**config.mk**
```make
export PLATFORM = asap7
export DESIGN_NAME = dsp_addsub_rr_sched_flat
export DESIGN_NICKNAME = d
export VERILOG_FILES = /design/src/rtl/dsp_addsub_rr_sched_if.sv /design/src/rtl/dsp_addsub_rr_sched.sv /design/src/flat_wrapper.sv
export SDC_FILE = /design/constraint.sdc
export NUM_CORES = 1
export LEC_CHECK = 0
export BUFFER_PORTS_ARGS = -buffer_cell BUFx2_ASAP7_75t_R
export CAP_MARGIN = 20
export CORE_AREA = 1 1 19.9 20.1
export CORNER = WC
export CTS_CLUSTER_DIAMETER = 30
export DETAILED_ROUTE_END_ITERATION = 7
export DIE_AREA = 0 0 20.9 21.1
export PLACE_DENSITY = 0.68
export SLEW_MARGIN = 15
export SYNTH_ARGS = -nofsm -noshare
export SYNTH_HDL_FRONTEND = slang
export SYNTH_SLANG_ARGS = --single-unit
```
**constraint.sdc**
```tcl
# times in ps, capacitances in fF
create_clock -name clk -period 1140 [get_ports clk]
set_input_delay 285 -clock clk [delete_from_list [all_inputs] [get_ports clk]]
set_output_delay 285 -clock clk [all_outputs]
set_load 1 [all_outputs]
```
**src/rtl/dsp_addsub_rr_sched_if.sv**
```systemverilog
// Bundle for requester, response and datapath traffic of the shared add/sub scheduler.
// master: the environment (requesters plus the add/sub datapath).
// slave:  the scheduler itself.
interface dsp_addsub_rr_sched_if #(
    parameter int unsigned NREQ  = 4,
    parameter int unsigned WIDTH = 48
);
    // Requester side
    logic [NREQ-1:0]       req_valid;
    logic [NREQ-1:0]       req_ready;
    logic [NREQ*WIDTH-1:0] req_a;
    logic [NREQ*WIDTH-1:0] req_b;
    logic [NREQ-1:0]       req_add_sub;
    logic [NREQ-1:0]       req_carryin;

    // Response side
    logic [NREQ-1:0]       rsp_valid;
    logic [WIDTH-1:0]      rsp_result;
    logic                  rsp_carryout;
    logic                  busy;

    // Datapath side
    logic [WIDTH-1:0]      dsp_a;
    logic [WIDTH-1:0]      dsp_b;
    logic                  dsp_add_sub;
    logic                  dsp_carryin;
    logic                  dsp_ce;
    logic                  dsp_rst;
    logic [WIDTH-1:0]      dsp_result;
    logic                  dsp_carryout;

    modport master (
        output req_valid, req_a, req_b, req_add_sub, req_carryin,
        output dsp_result, dsp_carryout,
        input  req_ready, rsp_valid, rsp_result, rsp_carryout, busy,
        input  dsp_a, dsp_b, dsp_add_sub, dsp_carryin, dsp_ce, dsp_rst
    );

    modport slave (
        input  req_valid, req_a, req_b, req_add_sub, req_carryin,
        input  dsp_result, dsp_carryout,
        output req_ready, rsp_valid, rsp_result, rsp_carryout, busy,
        output dsp_a, dsp_b, dsp_add_sub, dsp_carryin, dsp_ce, dsp_rst
    );
endinterface

```
**src/rtl/dsp_addsub_rr_sched.sv**
```systemverilog
// Round-robin scheduler sharing one pipelined add/sub datapath between NREQ requesters.
// Requester IDs ride a tag pipeline matched to the datapath latency so each result is
// steered back to its originator. The datapath's synchronous reset is held for
// max(LATENCY,1) cycles after system reset so no stale pipeline contents escape.
module dsp_addsub_rr_sched #(
    parameter int unsigned NREQ    = 4,
    parameter int unsigned WIDTH   = 48,
    parameter int unsigned LATENCY = 2
) (
    input logic                  clk,
    input logic                  rst,
    dsp_addsub_rr_sched_if.slave bus
);
    localparam int unsigned IdW      = (NREQ > 1) ? $clog2(NREQ) : 1;
    localparam int unsigned FlushLen = (LATENCY > 0) ? LATENCY : 1;

    typedef logic [IdW-1:0] id_t;

    typedef enum logic [0:0] {
        StFlush,
        StRun
    } state_e;

    state_e     state_q, state_d;
    logic [1:0] flush_cnt_q, flush_cnt_d;

    logic       arb_en;
    logic       dsp_rst;

    logic [NREQ-1:0] grant;
    logic            grant_any;
    id_t             grant_id;
    id_t             ptr_q;

    logic [WIDTH-1:0] sel_a;
    logic [WIDTH-1:0] sel_b;
    logic             sel_add_sub;
    logic             sel_carryin;

    logic [WIDTH-1:0] dsp_a_q;
    logic [WIDTH-1:0] dsp_b_q;
    logic             dsp_add_sub_q;
    logic             dsp_carryin_q;
    logic             issue_vld_q;
    id_t              issue_id_q;

    logic             rsp_vld;
    id_t              rsp_id;
    logic             tag_any;

    // ------------------------------------------------------------------------
    // Sequencer FSM
    // ------------------------------------------------------------------------

    // State register with flush cycle counter
    always_ff @(posedge clk or posedge rst) begin
        if (rst) begin
            state_q     <= StFlush;
            flush_cnt_q <= '0;
        end else begin
            state_q     <= state_d;
            flush_cnt_q <= flush_cnt_d;
        end
    end

    // Next state: leave FLUSH once the datapath has been reset for FlushLen cycles
    always_comb begin
        state_d     = state_q;
        flush_cnt_d = flush_cnt_q;
        case (state_q)
            StFlush: begin
                if (flush_cnt_q == 2'(FlushLen - 1)) begin
                    state_d     = StRun;
                    flush_cnt_d = '0;
                end else begin
                    flush_cnt_d = flush_cnt_q + 2'd1;
                end
            end
            StRun:   state_d = StRun;
            default: state_d = StFlush;
        endcase
    end

    // Outputs: arbitration only in RUN, datapath reset only in FLUSH
    always_comb begin
        arb_en  = 1'b0;
        dsp_rst = 1'b1;
        case (state_q)
            StRun: begin
                arb_en  = 1'b1;
                dsp_rst = 1'b0;
            end
            default: begin
                arb_en  = 1'b0;
                dsp_rst = 1'b1;
            end
        endcase
    end

    assign bus.dsp_rst = dsp_rst;
    assign bus.dsp_ce  = 1'b1;

    // ------------------------------------------------------------------------
    // Arbitration
    // ------------------------------------------------------------------------

    // Search upward from the pointer, wrapping, for the first valid requester
    always_comb begin
        int  idx;
        id_t cand;
        idx       = 0;
        cand      = '0;
        grant_any = 1'b0;
        grant_id  = '0;
        for (int k = 0; k < int'(NREQ); k++) begin
            idx = int'(ptr_q) + k;
            if (idx >= int'(NREQ)) begin
                idx = idx - int'(NREQ);
            end
            cand = id_t'(idx);
            if (!grant_any && bus.req_valid[cand]) begin
                grant_any = 1'b1;
                grant_id  = cand;
            end
        end
        if (!arb_en) begin
            grant_any = 1'b0;
        end
        for (int i = 0; i < int'(NREQ); i++) begin
            grant[i] = grant_any && (grant_id == id_t'(i));
        end
    end

    // grant is only ever raised on a valid requester, so grant_any marks a transfer
    assign bus.req_ready = grant;

    // Pointer moves just past the winner on a transfer, otherwise holds
    always_ff @(posedge clk or posedge rst) begin
        if (rst) begin
            ptr_q <= '0;
        end else if (grant_any) begin
            ptr_q <= (grant_id == id_t'(NREQ - 1)) ? '0 : grant_id + id_t'(1);
        end
    end

    // ------------------------------------------------------------------------
    // Issue register
    // ------------------------------------------------------------------------

    // Operand mux for the granted requester
    always_comb begin
        sel_a       = '0;
        sel_b       = '0;
        sel_add_sub = 1'b1;
        sel_carryin = 1'b0;
        for (int i = 0; i < int'(NREQ); i++) begin
            if (grant_id == id_t'(i)) begin
                sel_a       = bus.req_a[i*WIDTH +: WIDTH];
                sel_b       = bus.req_b[i*WIDTH +: WIDTH];
                sel_add_sub = bus.req_add_sub[i];
                sel_carryin = bus.req_carryin[i];
            end
        end
    end

    // Register the winner onto the datapath; operands hold when nothing transfers
    always_ff @(posedge clk or posedge rst) begin
        if (rst) begin
            dsp_a_q       <= '0;
            dsp_b_q       <= '0;
            dsp_add_sub_q <= 1'b1;
            dsp_carryin_q <= 1'b0;
            issue_vld_q   <= 1'b0;
            issue_id_q    <= '0;
        end else begin
            issue_vld_q <= grant_any;
            if (grant_any) begin
                dsp_a_q       <= sel_a;
                dsp_b_q       <= sel_b;
                dsp_add_sub_q <= sel_add_sub;
                dsp_carryin_q <= sel_carryin;
                issue_id_q    <= grant_id;
            end
        end
    end

    assign bus.dsp_a       = dsp_a_q;
    assign bus.dsp_b       = dsp_b_q;
    assign bus.dsp_add_sub = dsp_add_sub_q;
    assign bus.dsp_carryin = dsp_carryin_q;

    // ------------------------------------------------------------------------
    // Tag pipeline
    // ------------------------------------------------------------------------

    if (LATENCY == 0) begin : g_no_tag
        // Combinational datapath: result lines up with the issue register
        assign rsp_vld = issue_vld_q;
        assign rsp_id  = issue_id_q;
        assign tag_any = 1'b0;
    end else begin : g_tag
        logic [LATENCY-1:0] tag_vld_q;
        id_t                tag_id_q [LATENCY];

        // Shift {valid, id} alongside the datapath stages
        always_ff @(posedge clk or posedge rst) begin
            if (rst) begin
                tag_vld_q <= '0;
                for (int k = 0; k < int'(LATENCY); k++) begin
                    tag_id_q[k] <= '0;
                end
            end else begin
                tag_vld_q[0] <= issue_vld_q;
                tag_id_q[0]  <= issue_id_q;
                for (int k = 1; k < int'(LATENCY); k++) begin
                    tag_vld_q[k] <= tag_vld_q[k-1];
                    tag_id_q[k]  <= tag_id_q[k-1];
                end
            end
        end

        assign rsp_vld = tag_vld_q[LATENCY-1];
        assign rsp_id  = tag_id_q[LATENCY-1];
        assign tag_any = |tag_vld_q;
    end

    // ------------------------------------------------------------------------
    // Response routing
    // ------------------------------------------------------------------------

    // One-hot strobe back to the originating requester
    always_comb begin
        for (int i = 0; i < int'(NREQ); i++) begin
            bus.rsp_valid[i] = rsp_vld && (rsp_id == id_t'(i));
        end
    end

    assign bus.rsp_result   = bus.dsp_result;
    assign bus.rsp_carryout = bus.dsp_carryout;
    assign bus.busy         = issue_vld_q | tag_any;

endmodule

```
**src/flat_wrapper.sv**
```systemverilog
// flat-port wrapper written by rule: the top's interface ports become plain ports
module dsp_addsub_rr_sched_flat 
#(
    parameter int unsigned NREQ    = 4,
    parameter int unsigned WIDTH   = 48,
    parameter int unsigned LATENCY = 2
)
  (clk, rst, bus_req_valid, bus_req_a, bus_req_b, bus_req_add_sub, bus_req_carryin, bus_dsp_result, bus_dsp_carryout, bus_req_ready, bus_rsp_valid, bus_rsp_result, bus_rsp_carryout, bus_busy, bus_dsp_a, bus_dsp_b, bus_dsp_add_sub, bus_dsp_carryin, bus_dsp_ce, bus_dsp_rst);
  dsp_addsub_rr_sched_if #(.NREQ(NREQ), .WIDTH(WIDTH)) bus_i ();
  input logic clk;
  input logic rst;
  input wire logic [$bits(bus_i.req_valid)-1:0] bus_req_valid;
  input wire logic [$bits(bus_i.req_a)-1:0] bus_req_a;
  input wire logic [$bits(bus_i.req_b)-1:0] bus_req_b;
  input wire logic [$bits(bus_i.req_add_sub)-1:0] bus_req_add_sub;
  input wire logic [$bits(bus_i.req_carryin)-1:0] bus_req_carryin;
  input wire logic [$bits(bus_i.dsp_result)-1:0] bus_dsp_result;
  input wire logic [$bits(bus_i.dsp_carryout)-1:0] bus_dsp_carryout;
  output wire logic [$bits(bus_i.req_ready)-1:0] bus_req_ready;
  output wire logic [$bits(bus_i.rsp_valid)-1:0] bus_rsp_valid;
  output wire logic [$bits(bus_i.rsp_result)-1:0] bus_rsp_result;
  output wire logic [$bits(bus_i.rsp_carryout)-1:0] bus_rsp_carryout;
  output wire logic [$bits(bus_i.busy)-1:0] bus_busy;
  output wire logic [$bits(bus_i.dsp_a)-1:0] bus_dsp_a;
  output wire logic [$bits(bus_i.dsp_b)-1:0] bus_dsp_b;
  output wire logic [$bits(bus_i.dsp_add_sub)-1:0] bus_dsp_add_sub;
  output wire logic [$bits(bus_i.dsp_carryin)-1:0] bus_dsp_carryin;
  output wire logic [$bits(bus_i.dsp_ce)-1:0] bus_dsp_ce;
  output wire logic [$bits(bus_i.dsp_rst)-1:0] bus_dsp_rst;
  assign bus_i.req_valid = bus_req_valid;
  assign bus_i.req_a = bus_req_a;
  assign bus_i.req_b = bus_req_b;
  assign bus_i.req_add_sub = bus_req_add_sub;
  assign bus_i.req_carryin = bus_req_carryin;
  assign bus_i.dsp_result = bus_dsp_result;
  assign bus_i.dsp_carryout = bus_dsp_carryout;
  assign bus_req_ready = bus_i.req_ready;
  assign bus_rsp_valid = bus_i.rsp_valid;
  assign bus_rsp_result = bus_i.rsp_result;
  assign bus_rsp_carryout = bus_i.rsp_carryout;
  assign bus_busy = bus_i.busy;
  assign bus_dsp_a = bus_i.dsp_a;
  assign bus_dsp_b = bus_i.dsp_b;
  assign bus_dsp_add_sub = bus_i.dsp_add_sub;
  assign bus_dsp_carryin = bus_i.dsp_carryin;
  assign bus_dsp_ce = bus_i.dsp_ce;
  assign bus_dsp_rst = bus_i.dsp_rst;
  dsp_addsub_rr_sched #(.NREQ(NREQ), .WIDTH(WIDTH), .LATENCY(LATENCY)) u_core (.clk(clk), .rst(rst), .bus(bus_i));
endmodule
```
# After elaboration in Yosys (flattened, before gate mapping)
# Index checks and enable logic that the tools add are counted.
[op_classes] n_addsub=9 magnitude_cmp=8 n_eq_ne=7 n_mux=43 bitwise_logic=2 n_reduce_logical=17
[op_table] operator="48-bit two-way mux" n=8
[op_table] operator="1-bit two-way mux" n=20
[op_table] operator="2-bit two-way mux" n=10
[op_table] operator="2-bit by 3-bit < comparator with 1-bit output, second input constant" n=4
[op_table] operator="1-bit logical AND" n=11
[op_table] operator="3-bit greater-or-equal comparator, second input constant" n=3
[op_table] operator="1-bit binary-select mux with 2-bit select" n=4
[op_table] operator="2-bit == test, second input constant" n=4
[op_table] operator="2-bit by 1-bit subtractor with 2-bit output, second input constant" n=4
[op_table] operator="2-bit by 2-bit adder with 3-bit output, second input constant" n=2
[op_table] operator="2-bit by 1-bit == test with 1-bit output, second input constant" n=3
[op_table] operator="2-bit by 1-bit adder with 2-bit output, second input constant" n=2
[op_table] operator="2-bit zero test" n=2
[op_table] operator="2-bit by 1-bit adder with 3-bit output, second input constant" n=1
[op_table] operator="2-bit by 3-bit greater-or-equal comparator with 1-bit output, second input constant" n=1
[op_table] operator="1-bit zero test" n=3
[op_table] operator="1-bit case mux with 2 select lines" n=1
[op_table] operator="2-bit OR reduction" n=1
[op_table] operator="1-bit NOT" n=1
[op_table] operator="1-bit OR" n=1
[totals] register_bits=112 input_bits=447 out_inout_bits=158

# Longest topological paths before layout
# Gate-level depths: netlist of the first run.
[depth] word_depth=19 depth_mapped=9 mapped_depth_nobuf=5

# Worst setup path after synthesis of the first run
# OpenSTA, ideal clock, no wires.
[synth_timing] path_kind="input to output" startpoint="input port bus_req_valid[2]" endpoint="output port bus_req_ready[1]" arrival_time_ps=556.8 required_ps=855.0 setup_slack_ps=298.2 cell_stages=7 path_buffers=3 path_cell_list="BUFx3 NOR2x1 AO21x1 BUFx2 BUFx2 NOR2x1 AND2x2"
[synth_between] elab_chain_cells=14
[synth_rtl] element="start, declared" line_no="flat_wrapper.sv:12" rtl="input wire logic [$bits(bus_i.req_valid)-1:0] bus_req_valid;"
[synth_rtl] element="1-bit binary-select mux with 2-bit select" line_no="dsp_addsub_rr_sched.sv:121" rtl="if (!grant_any && bus.req_valid[cand]) begin"
[synth_rtl] element="1-bit two-way mux (implied by the code)" line_no="dsp_addsub_rr_sched.sv:121"
[synth_rtl] element="1-bit two-way mux" line_no="dsp_addsub_rr_sched.sv:121"
[synth_rtl] element="1-bit zero test" line_no="dsp_addsub_rr_sched.sv:121"
[synth_rtl] element="1-bit logical AND" line_no="dsp_addsub_rr_sched.sv:121"
[synth_rtl] element="1-bit two-way mux" line_no="dsp_addsub_rr_sched.sv:121"
[synth_rtl] element="1-bit zero test" line_no="dsp_addsub_rr_sched.sv:121"
[synth_rtl] element="1-bit logical AND" line_no="dsp_addsub_rr_sched.sv:121"
[synth_rtl] element="1-bit two-way mux" line_no="dsp_addsub_rr_sched.sv:121"
[synth_rtl] element="1-bit zero test" line_no="dsp_addsub_rr_sched.sv:121"
[synth_rtl] element="1-bit logical AND" line_no="dsp_addsub_rr_sched.sv:121"
[synth_rtl] element="2-bit two-way mux or 1-bit two-way mux (tied branches)" line_no="dsp_addsub_rr_sched.sv:121"
[synth_rtl] element="2-bit by 1-bit == test with 1-bit output or 1-bit two-way mux (tied branches)" line_no="dsp_addsub_rr_sched.sv:130, dsp_addsub_rr_sched.sv:126"
[synth_rtl] element="1-bit logical AND *" line_no="dsp_addsub_rr_sched.sv:130" rtl="grant[i] = grant_any && (grant_id == id_t'(i));"
[synth_rtl] element="end, declared" line_no="flat_wrapper.sv:19" rtl="output wire logic [$bits(bus_i.req_ready)-1:0] bus_req_ready;"
# Every way passes the cells marked *; elsewhere a longest branch is shown, timed or not. The select of a mux whose other input is x is not followed.

# Worst setup path after layout of the first run
[layout_timing] startpoint="input port bus_req_valid[0]" endpoint="output port bus_req_ready[3]"
[layout_between] elab_chain_cells=14
[layout_rtl] element="1-bit binary-select mux with 2-bit select" line_no="dsp_addsub_rr_sched.sv:121"
[layout_rtl] element="1-bit two-way mux (implied by the code)" line_no="dsp_addsub_rr_sched.sv:121"
[layout_rtl] element="1-bit two-way mux" line_no="dsp_addsub_rr_sched.sv:121"
[layout_rtl] element="1-bit zero test" line_no="dsp_addsub_rr_sched.sv:121"
[layout_rtl] element="1-bit logical AND" line_no="dsp_addsub_rr_sched.sv:121"
[layout_rtl] element="1-bit two-way mux" line_no="dsp_addsub_rr_sched.sv:121"
[layout_rtl] element="1-bit zero test" line_no="dsp_addsub_rr_sched.sv:121"
[layout_rtl] element="1-bit logical AND" line_no="dsp_addsub_rr_sched.sv:121"
[layout_rtl] element="1-bit two-way mux" line_no="dsp_addsub_rr_sched.sv:121"
[layout_rtl] element="1-bit zero test" line_no="dsp_addsub_rr_sched.sv:121"
[layout_rtl] element="1-bit logical AND" line_no="dsp_addsub_rr_sched.sv:121"
[layout_rtl] element="2-bit two-way mux or 1-bit two-way mux (tied branches)" line_no="dsp_addsub_rr_sched.sv:121"
[layout_rtl] element="2-bit == test or 1-bit two-way mux (tied branches)" line_no="dsp_addsub_rr_sched.sv:130, dsp_addsub_rr_sched.sv:126"
[layout_rtl] element="1-bit logical AND *" line_no="dsp_addsub_rr_sched.sv:130"
# Marks and branches as above.

==> results.toml, run 1 <==
[power_and_ir_drop]
p_sw_share_pct = 36.4
p_seq_share_pct = 30.3
p_int_mw = 0.284
peakVddDrop_mv = 0.957
p_leak_nw = 1650
switchingPower_mw = 0.164
total_power_mw = 0.449
pwr-share-comb_pct = 58.4
power_density_nw_per_um2 = 2740
clockPowerShare_pct = 11.2

[routing]
detail-route-antenna-nets = 0
remaining_drc_errors = 0
drt-m2-wl_um = 1500
viasPerCell = 8.27
first_pass_iters = 5
wirelength_um = 4800
drt-wirelength-per-cell_um = 3.07
m3_wirelength_um = 2050
m4RoutedLength_um = 771
vias = 12940
drt_iter0_markers = 482

[floorplan]
die_x_um = 20.9
rows = 70
fp.dieH_um = 21.1
initial_core_util_pct = 35.9
core_um2 = 356
pin_count = 605
die_area_um2 = 441

[clock_network]
cts-root-buf = "BUFx4"
cts_tree = "built"
cts_buffer_depth = 2
cts_setup_buffers = 0
clk_pin_slew_ps = 48
clk_latency_ps = 104
cts_max_level = 3
cts_hold_buf = 0
cts_resized = 0
cts_sinks = 112
numCtsBuffers = 9

[synth]
synthXorXnorAreaFrac_pct = 0.125
synthDistinctLibCells = 28
synth_comb_area_leader = "compound AO/OA/AOI/OAI gates"
avgSynthCellArea_um2 = 0.136
yosys.area_share.simple_pct = 1.46
synth_area_um2 = 128
syn_inst = 942
synth-adder-area-share_pct = 0
synth_seq_cells = 112
yosys_warnings = 1
synth_compound_area_share_pct = 50.3
yosysSeqAreaShare_pct = 33.2

[finish]
fin_cells = 1565
diodes = 0
final_nets = 1867
syn_to_final_growth_pct = 28.4
drive_above_1_share_pct = 66.8

[setup_path]
r2r_cells = 6
rr_endpoint = "u_core.bus.dsp_b[23]"
r2r-start = "u_core.ptr_q[1]"
timing.critical_path.from = "bus_req_valid[0]"
critical_path_arrival_ps = 620
startpoint_type = "input port"
worstPathMaxFanout = 35
endpoint = "bus_req_ready[3]"
cp.required_ps = 855
cp-end-kind = "output port"
path_class = "in -> out"
worst-r2r-setup-slack_ps = 419

[placement]
dp.cells = 1547
hpwl_um = 3400
gp_congestion = 0.598
portBuffers = 505

[worst_hold_path]
hp-class = "reg -> reg"
hold_depth = 1

[timing]
drv_slew = 0
rsz0062_at_grt = "no"
skew_ps = 6.76
tns_ps = 0
relSlewSlack_pct = 18.4
post-route-min-period_ps = 905
tightest_slew_ps = 261
setup_viol = 0
max_freq_mhz = 1100
fin_crit_sh_pct = 79.4
hold_viol = 0

[global_routing]
grt_remaining_overflow = 0
grtUsageTotal_pct = 12.7
grt_pass1_vias = 11801
grt_max_degree = 98
grt_pass1_wl_um = 6960

[status]
status = "complete, no violations"

[flow_run]
maxCapViolations = 0
layout make-up:
cell class / count / area (um^2)
Fill cell: 1884 / 192
Multi-Input combinational cell: 537 / 66.4
Sequential cell: 112 / 42.5
Timing Repair Buffer: 525 / 39.3
Inverter: 122 / 5.44
Tie cell: 113 / 4.94
Tap cell: 140 / 4.08
Clock buffer: 12 / 1.37
Clock inverter: 4 / 0.321
worst max-delay path, cell delays in order:
cell	delay (ps)
BUFx2	43
AO21x1	43
NAND2x1	17
OA211x2	131
AND2x2	64
BUFx2	30
how the worst min path moves through the flow:
stage,endpoint,start
after floorplan,u_core.rsp_id[0],u_core.g_tag.tag_id_q[2]
after global placement,u_core.rsp_id[1],u_core.g_tag.tag_id_q[3]
after detailed placement,u_core.rsp_id[1],u_core.g_tag.tag_id_q[3]
after CTS,u_core.rsp_id[1],u_core.g_tag.tag_id_q[3]
after global routing,u_core.rsp_id[1],u_core.g_tag.tag_id_q[3]
final,u_core.rsp_id[1],u_core.g_tag.tag_id_q[3]
per-layer routing:
layer	share of wire [%]	global-route usage, %
M3	43	22.5
M7	0	0
M6	0.67	0.903
M2	31	27.0
M5	9.4	7.20
M4	16	5.86
kinds of logic after synthesis:
logic type,after synthesis
other,1
AND/OR/NAND/NOR,20
XOR/XNOR,1
flip-flops,112
AO/OA/AOI/OAI,516
buffers and inverters,292
power by group through the flow:
stage / logic, mW / clock network, mW / registers (mW)
after global routing: 0.274 / 0.0537 / 0.138
after CTS: 0.260 / 0.0510 / 0.136
final: 0.262 / 0.0505 / 0.136
after detailed placement: 0.259 / 0 / 0.139
after global placement: 0.258 / 0 / 0.139
after floorplan: 0.196 / 0 / 0.137
metrics by stage:
stage | hold slack, ps | instance area, um^2 | util (%) | worst slack (ps)
floorplan | 67.2 | 133 | - | 173
global placement | 68.8 | 162 | 45.4 | 246
detailed placement | 67.6 | 162 | 45.5 | 243
CTS | 61.2 | 164 | 46.0 | 242
global route | 64.1 | 164 | 46.1 | 224
finish | 61.1 | 164 | 46.1 | 235
cell usage after synthesis:
cell type    instances  share of area [%]
OA21x2             100                8.0
INVx1              121                4.1
XNOR2x2              1               0.13
OR3x1                2               0.14
AND3x1               6               0.41
OAI22x1              1               0.11
AO21x1              11               0.75
NAND2x1              2               0.14
AOI221x1             1               0.16
BUFx2              143                8.2
BUFx3               17                1.2
AOI21x1              3               0.27
AO222x2              1               0.14
OA211x2            198                 18
AO22x2               1               0.11
DFFASRHQNx1        112                 33
INVx2                1              0.046
OR2x2                1              0.068
BUFx12f              3               0.62
AO22x1               1               0.10
AND2x2               4               0.27
NOR2x1               3               0.21
NAND2x2              2               0.23
AO221x1             98                 11
OA22x2              97                 11
TIEHIx1              1              0.034
BUFx6f               7               0.80
OAI21x1              4               0.36
placed cells by master, fill, tap and decap left out, types with 2 or more instances in the layout:
master	instances
BUFx2	513
AOI21x1	3
NAND2x2	2
BUFx4	9
AND2x2	4
OAI21x1	4
TIEHIx1	113
BUFx6f	2
OA22x2	97
OR3x1	2
BUFx5	4
AO22x2	2
INVx1	119
INVx4	4
AND3x1	6
NAND2x1	2
BUFx3	3
DFFASRHQNx1	112
BUFx12	4
AO21x1	10
AO221x1	97
OA21x2	100
NOR2x1	3
OA211x2	198
INVx3	2
flip-flops by register name, summed over array words and instances (netlist names):
name                    cells
u_core.bus.dsp_carryin      1
u_core.issue_id_q           2
u_core.ptr_q                2
u_core.state_q              1
u_core.bus.dsp_a           48
u_core.flush_cnt_q          2
u_core.issue_vld_q          1
u_core.g_tag.tag_vld_q      2
u_core.rsp_id               2
u_core.bus.dsp_add_sub      1
u_core.bus.dsp_b           48
u_core.g_tag.tag_id_q       2
Note: power is estimated with default switching activity, not from simulation.
==> inputs of run 2 (changes only) <==
Settings changed: ABC_AREA from default to 1, CORE_AREA 1 1 19.9 20.1 to default, CORE_ASPECT_RATIO from default to 2, CORE_MARGIN from default to 1, CORE_UTILIZATION from default to 50, DIE_AREA 0 0 20.9 21.1 to default, PLACE_DENSITY 0.68 to 0.84.
Clock period 1140 ps to 890 ps, I/O delays scaled along.
==> run 2 against run 1 <==
Against the previous run:
- die area down 5.5%
- clock skew is 1.1 ps lower
- clock-buffer cell count is 1 lower
- flip-flop and latch count did not move
- area after synthesis increased by 31%
- synthesized cell count rose by 48%
- first-iteration DRC count down 54%
- register-to-register slack worse by 320 ps
- core utilization is 17 points higher
- critical path depth grew 3
- largest cell class unchanged
==> results.toml, run 2 <==
[setup_path]
cp_top_family = "compound AO/OA/AOI/OAI gates"
worst-path-stages = 9
path_class = "reg -> out"
worstPathMaxFanout = 15
crit_chain = "BUFx2 -> XOR2x2 -> OAI21x1 -> NAND2x1 -> AOI21x1 -> AOI21x1 -> NAND2x1 -> NOR2x1 -> BUFx2"
cp_slowest_cell = "DFFASRHQNx1"
crit_buf_inv = 2
cp.required_ps = 668
critical_path_arrival_ps = 627
r2r-start = "u_core.ptr_q[0]"
rr_endpoint = "u_core.bus.dsp_a[28]"
r2r_cells = 13
startpoint_type = "register"
cp-end-kind = "output port"
cpPeakStageDelay_ps = 113
worst-r2r-setup-slack_ps = 99

[synth]
synthDistinctLibCells = 25
synth_ff_type = "DFFASRHQNx1"
yosysSeqAreaShare_pct = 25.4
yosys.area.top_type = "DFFASRHQNx1"
avgSynthCellArea_um2 = 0.120
yosys_warnings = 1
synth_area_um2 = 167
async_flop_share_pct = 100
synth_seq_cells = 112
syn_inst = 1393
synth_area_leaders = "DFFASRHQNx1 (25%), NOR3x1 (19%), AOI21x1 (11%)"
synth_common_cells = "INVx1 (311), NOR3x1 (194), NOR2x1 (172)"
synth.most_common_cell = "INVx1"
synth.top_cell.area_share_pct = 25.4

[timing]
rsz0062_at_grt = "no"
hold_viol = 0
fin_crit_sh_pct = 95.5
post-route-min-period_ps = 850
setup_viol = 0
max_freq_mhz = 1180
drv_slew = 0
tns_ps = 0
tightest_slew_ps = 252
setup_ws_ps = 40.4
skew_ps = 5.62
relSlewSlack_pct = 21.3

[finish]
diodes = 0
drive_above_1_share_pct = 32.2
final_nets = 2357
final_common_cell = "BUFx2"
final_cell_mix = "BUFx2 (520), INVx1 (309), NOR3x1 (194)"
syn_to_final_growth_pct = 24.9
fin_util_pct = 63.2
nFillCells = 1616

[clock_network]
clk_pin_slew_ps = 31
clk_latency_ps = 83
numCtsBuffers = 9
cts-root-buf = "BUFx8"
cts_tree = "built"
cts_max_level = 3
cts_sinks = 112
cts_buffer_depth = 2
cts_hold_buf = 0
cts_resized = 0
cts_setup_buffers = 0

[global_routing]
grtUsageTotal_pct = 14.2
grt_pass1_vias = 13598
grt_remaining_overflow = 0
grt_max_degree = 80
grt_pass1_wl_um = 7350

[floorplan]
pin_count = 605
die_area_um2 = 417
initial_core_util_pct = 50.6
core_um2 = 331
fp.dieH_um = 27.9
die_x_um = 14.9
rows = 95

[worst_hold_path]
hold_path_startpoint = "u_core.g_tag.tag_id_q[2]"
hp-class = "reg -> reg"
min_to = "u_core.rsp_id[0]"
hold_depth = 1

[routing]
detail-route-antenna-nets = 0
first_pass_iters = 4
remaining_drc_errors = 0
drt-wirelength-per-cell_um = 2.33
vias = 13835
wirelength_um = 4900
viasPerCell = 6.57
drt_iter0_markers = 221

[flow_run]
maxCapViolations = 0

[placement]
hpwl_um = 4030
gp_congestion = 0.636
portBuffers = 505
dp_slack_ps = 69.4

[status]
status = "complete, no violations"
run 2: final cells by class:
| cell class | count | area, um^2 | area share [%] |
|---|---|---|---|
| inverters | 312 | 13.8 | 6.59 |
| repair buffers | 540 | 40.8 | 19.5 |
| well taps | 190 | 5.54 | 2.65 |
| clock buffers | 11 | 1.85 | 0.885 |
| flip-flops and latches | 112 | 42.5 | 20.3 |
| clock inverters | 5 | 0.481 | 0.230 |
| multi-input cells | 822 | 99.4 | 47.5 |
| tie cells | 113 | 4.94 | 2.36 |
run 2: worst max-delay path by stage:
stage                           startpoint              endpoint  slack, ps
after floorplan           bus_req_valid[3]      bus_req_ready[2]         92
after global placement    bus_req_valid[2]  u_core.bus.dsp_a[40]         87
after detailed placement  bus_req_valid[2]  u_core.bus.dsp_a[40]         69
after CTS                  u_core.ptr_q[0]      bus_req_ready[3]         42
after global routing       u_core.ptr_q[0]      bus_req_ready[3]         23
final                      u_core.ptr_q[0]      bus_req_ready[3]         40
run 2: through the flow:
step                hold WS, ps  std cells  area [um^2]
floorplan                  67.2       1505          172
global placement           67.3       2088          206
detailed placement         69.8       2088          206
CTS                        64.9       2104          209
global route               69.0       2105          209
finish                     62.7       2105          209
run 2: cell families (layout without fill, tap and decap cells):
| logic type | after synthesis | count (layout) | synth area share [%] |
|---|---|---|---|
| AOI/OAI and AO/OA | 222 | 222 | 15.0 |
| xor gates and xnor gates | 3 | 3 | 0.287 |
| buffers and inverters | 458 | 868 | 15.3 |
| DFF | 112 | 112 | 25.4 |
| other | 1 | 113 | 0.0261 |
| and+or+nand+nor | 597 | 597 | 44.1 |
run 2: layer usage:
layer / wire [um] / vias up / part of all wire, % / track usage, %
M1: - / 5219 / - / -
M5: 386 / 4 / 7.9 / 7.16
M3: 2400 / 1153 / 49 / 29.6
M7: 16 / - / 0.33 / 0.420
M2: 1380 / 7127 / 28 / 25.5
M6: 0 / 4 / 0 / 0
M4: 715 / 328 / 15 / 7.19
run 2: worst reg2reg max path: stages, from the launching register on:
cell         delay (ps)
DFFASRHQNx1         106
BUFx2                86
NOR2x1               73
OAI21x1              47
NAND2x1              39
NAND2x1              30
OAI21x1              27
NOR2x2               29
BUFx6f               60
BUFx5               130
NAND3x1              60
NAND2x1              33
NOR2x1               22
AOI21x1              21
Power of run 2 is left out: the tool's default activity adds up to more than one toggle a clock period on the data nets, which glitch-free logic cannot reach.
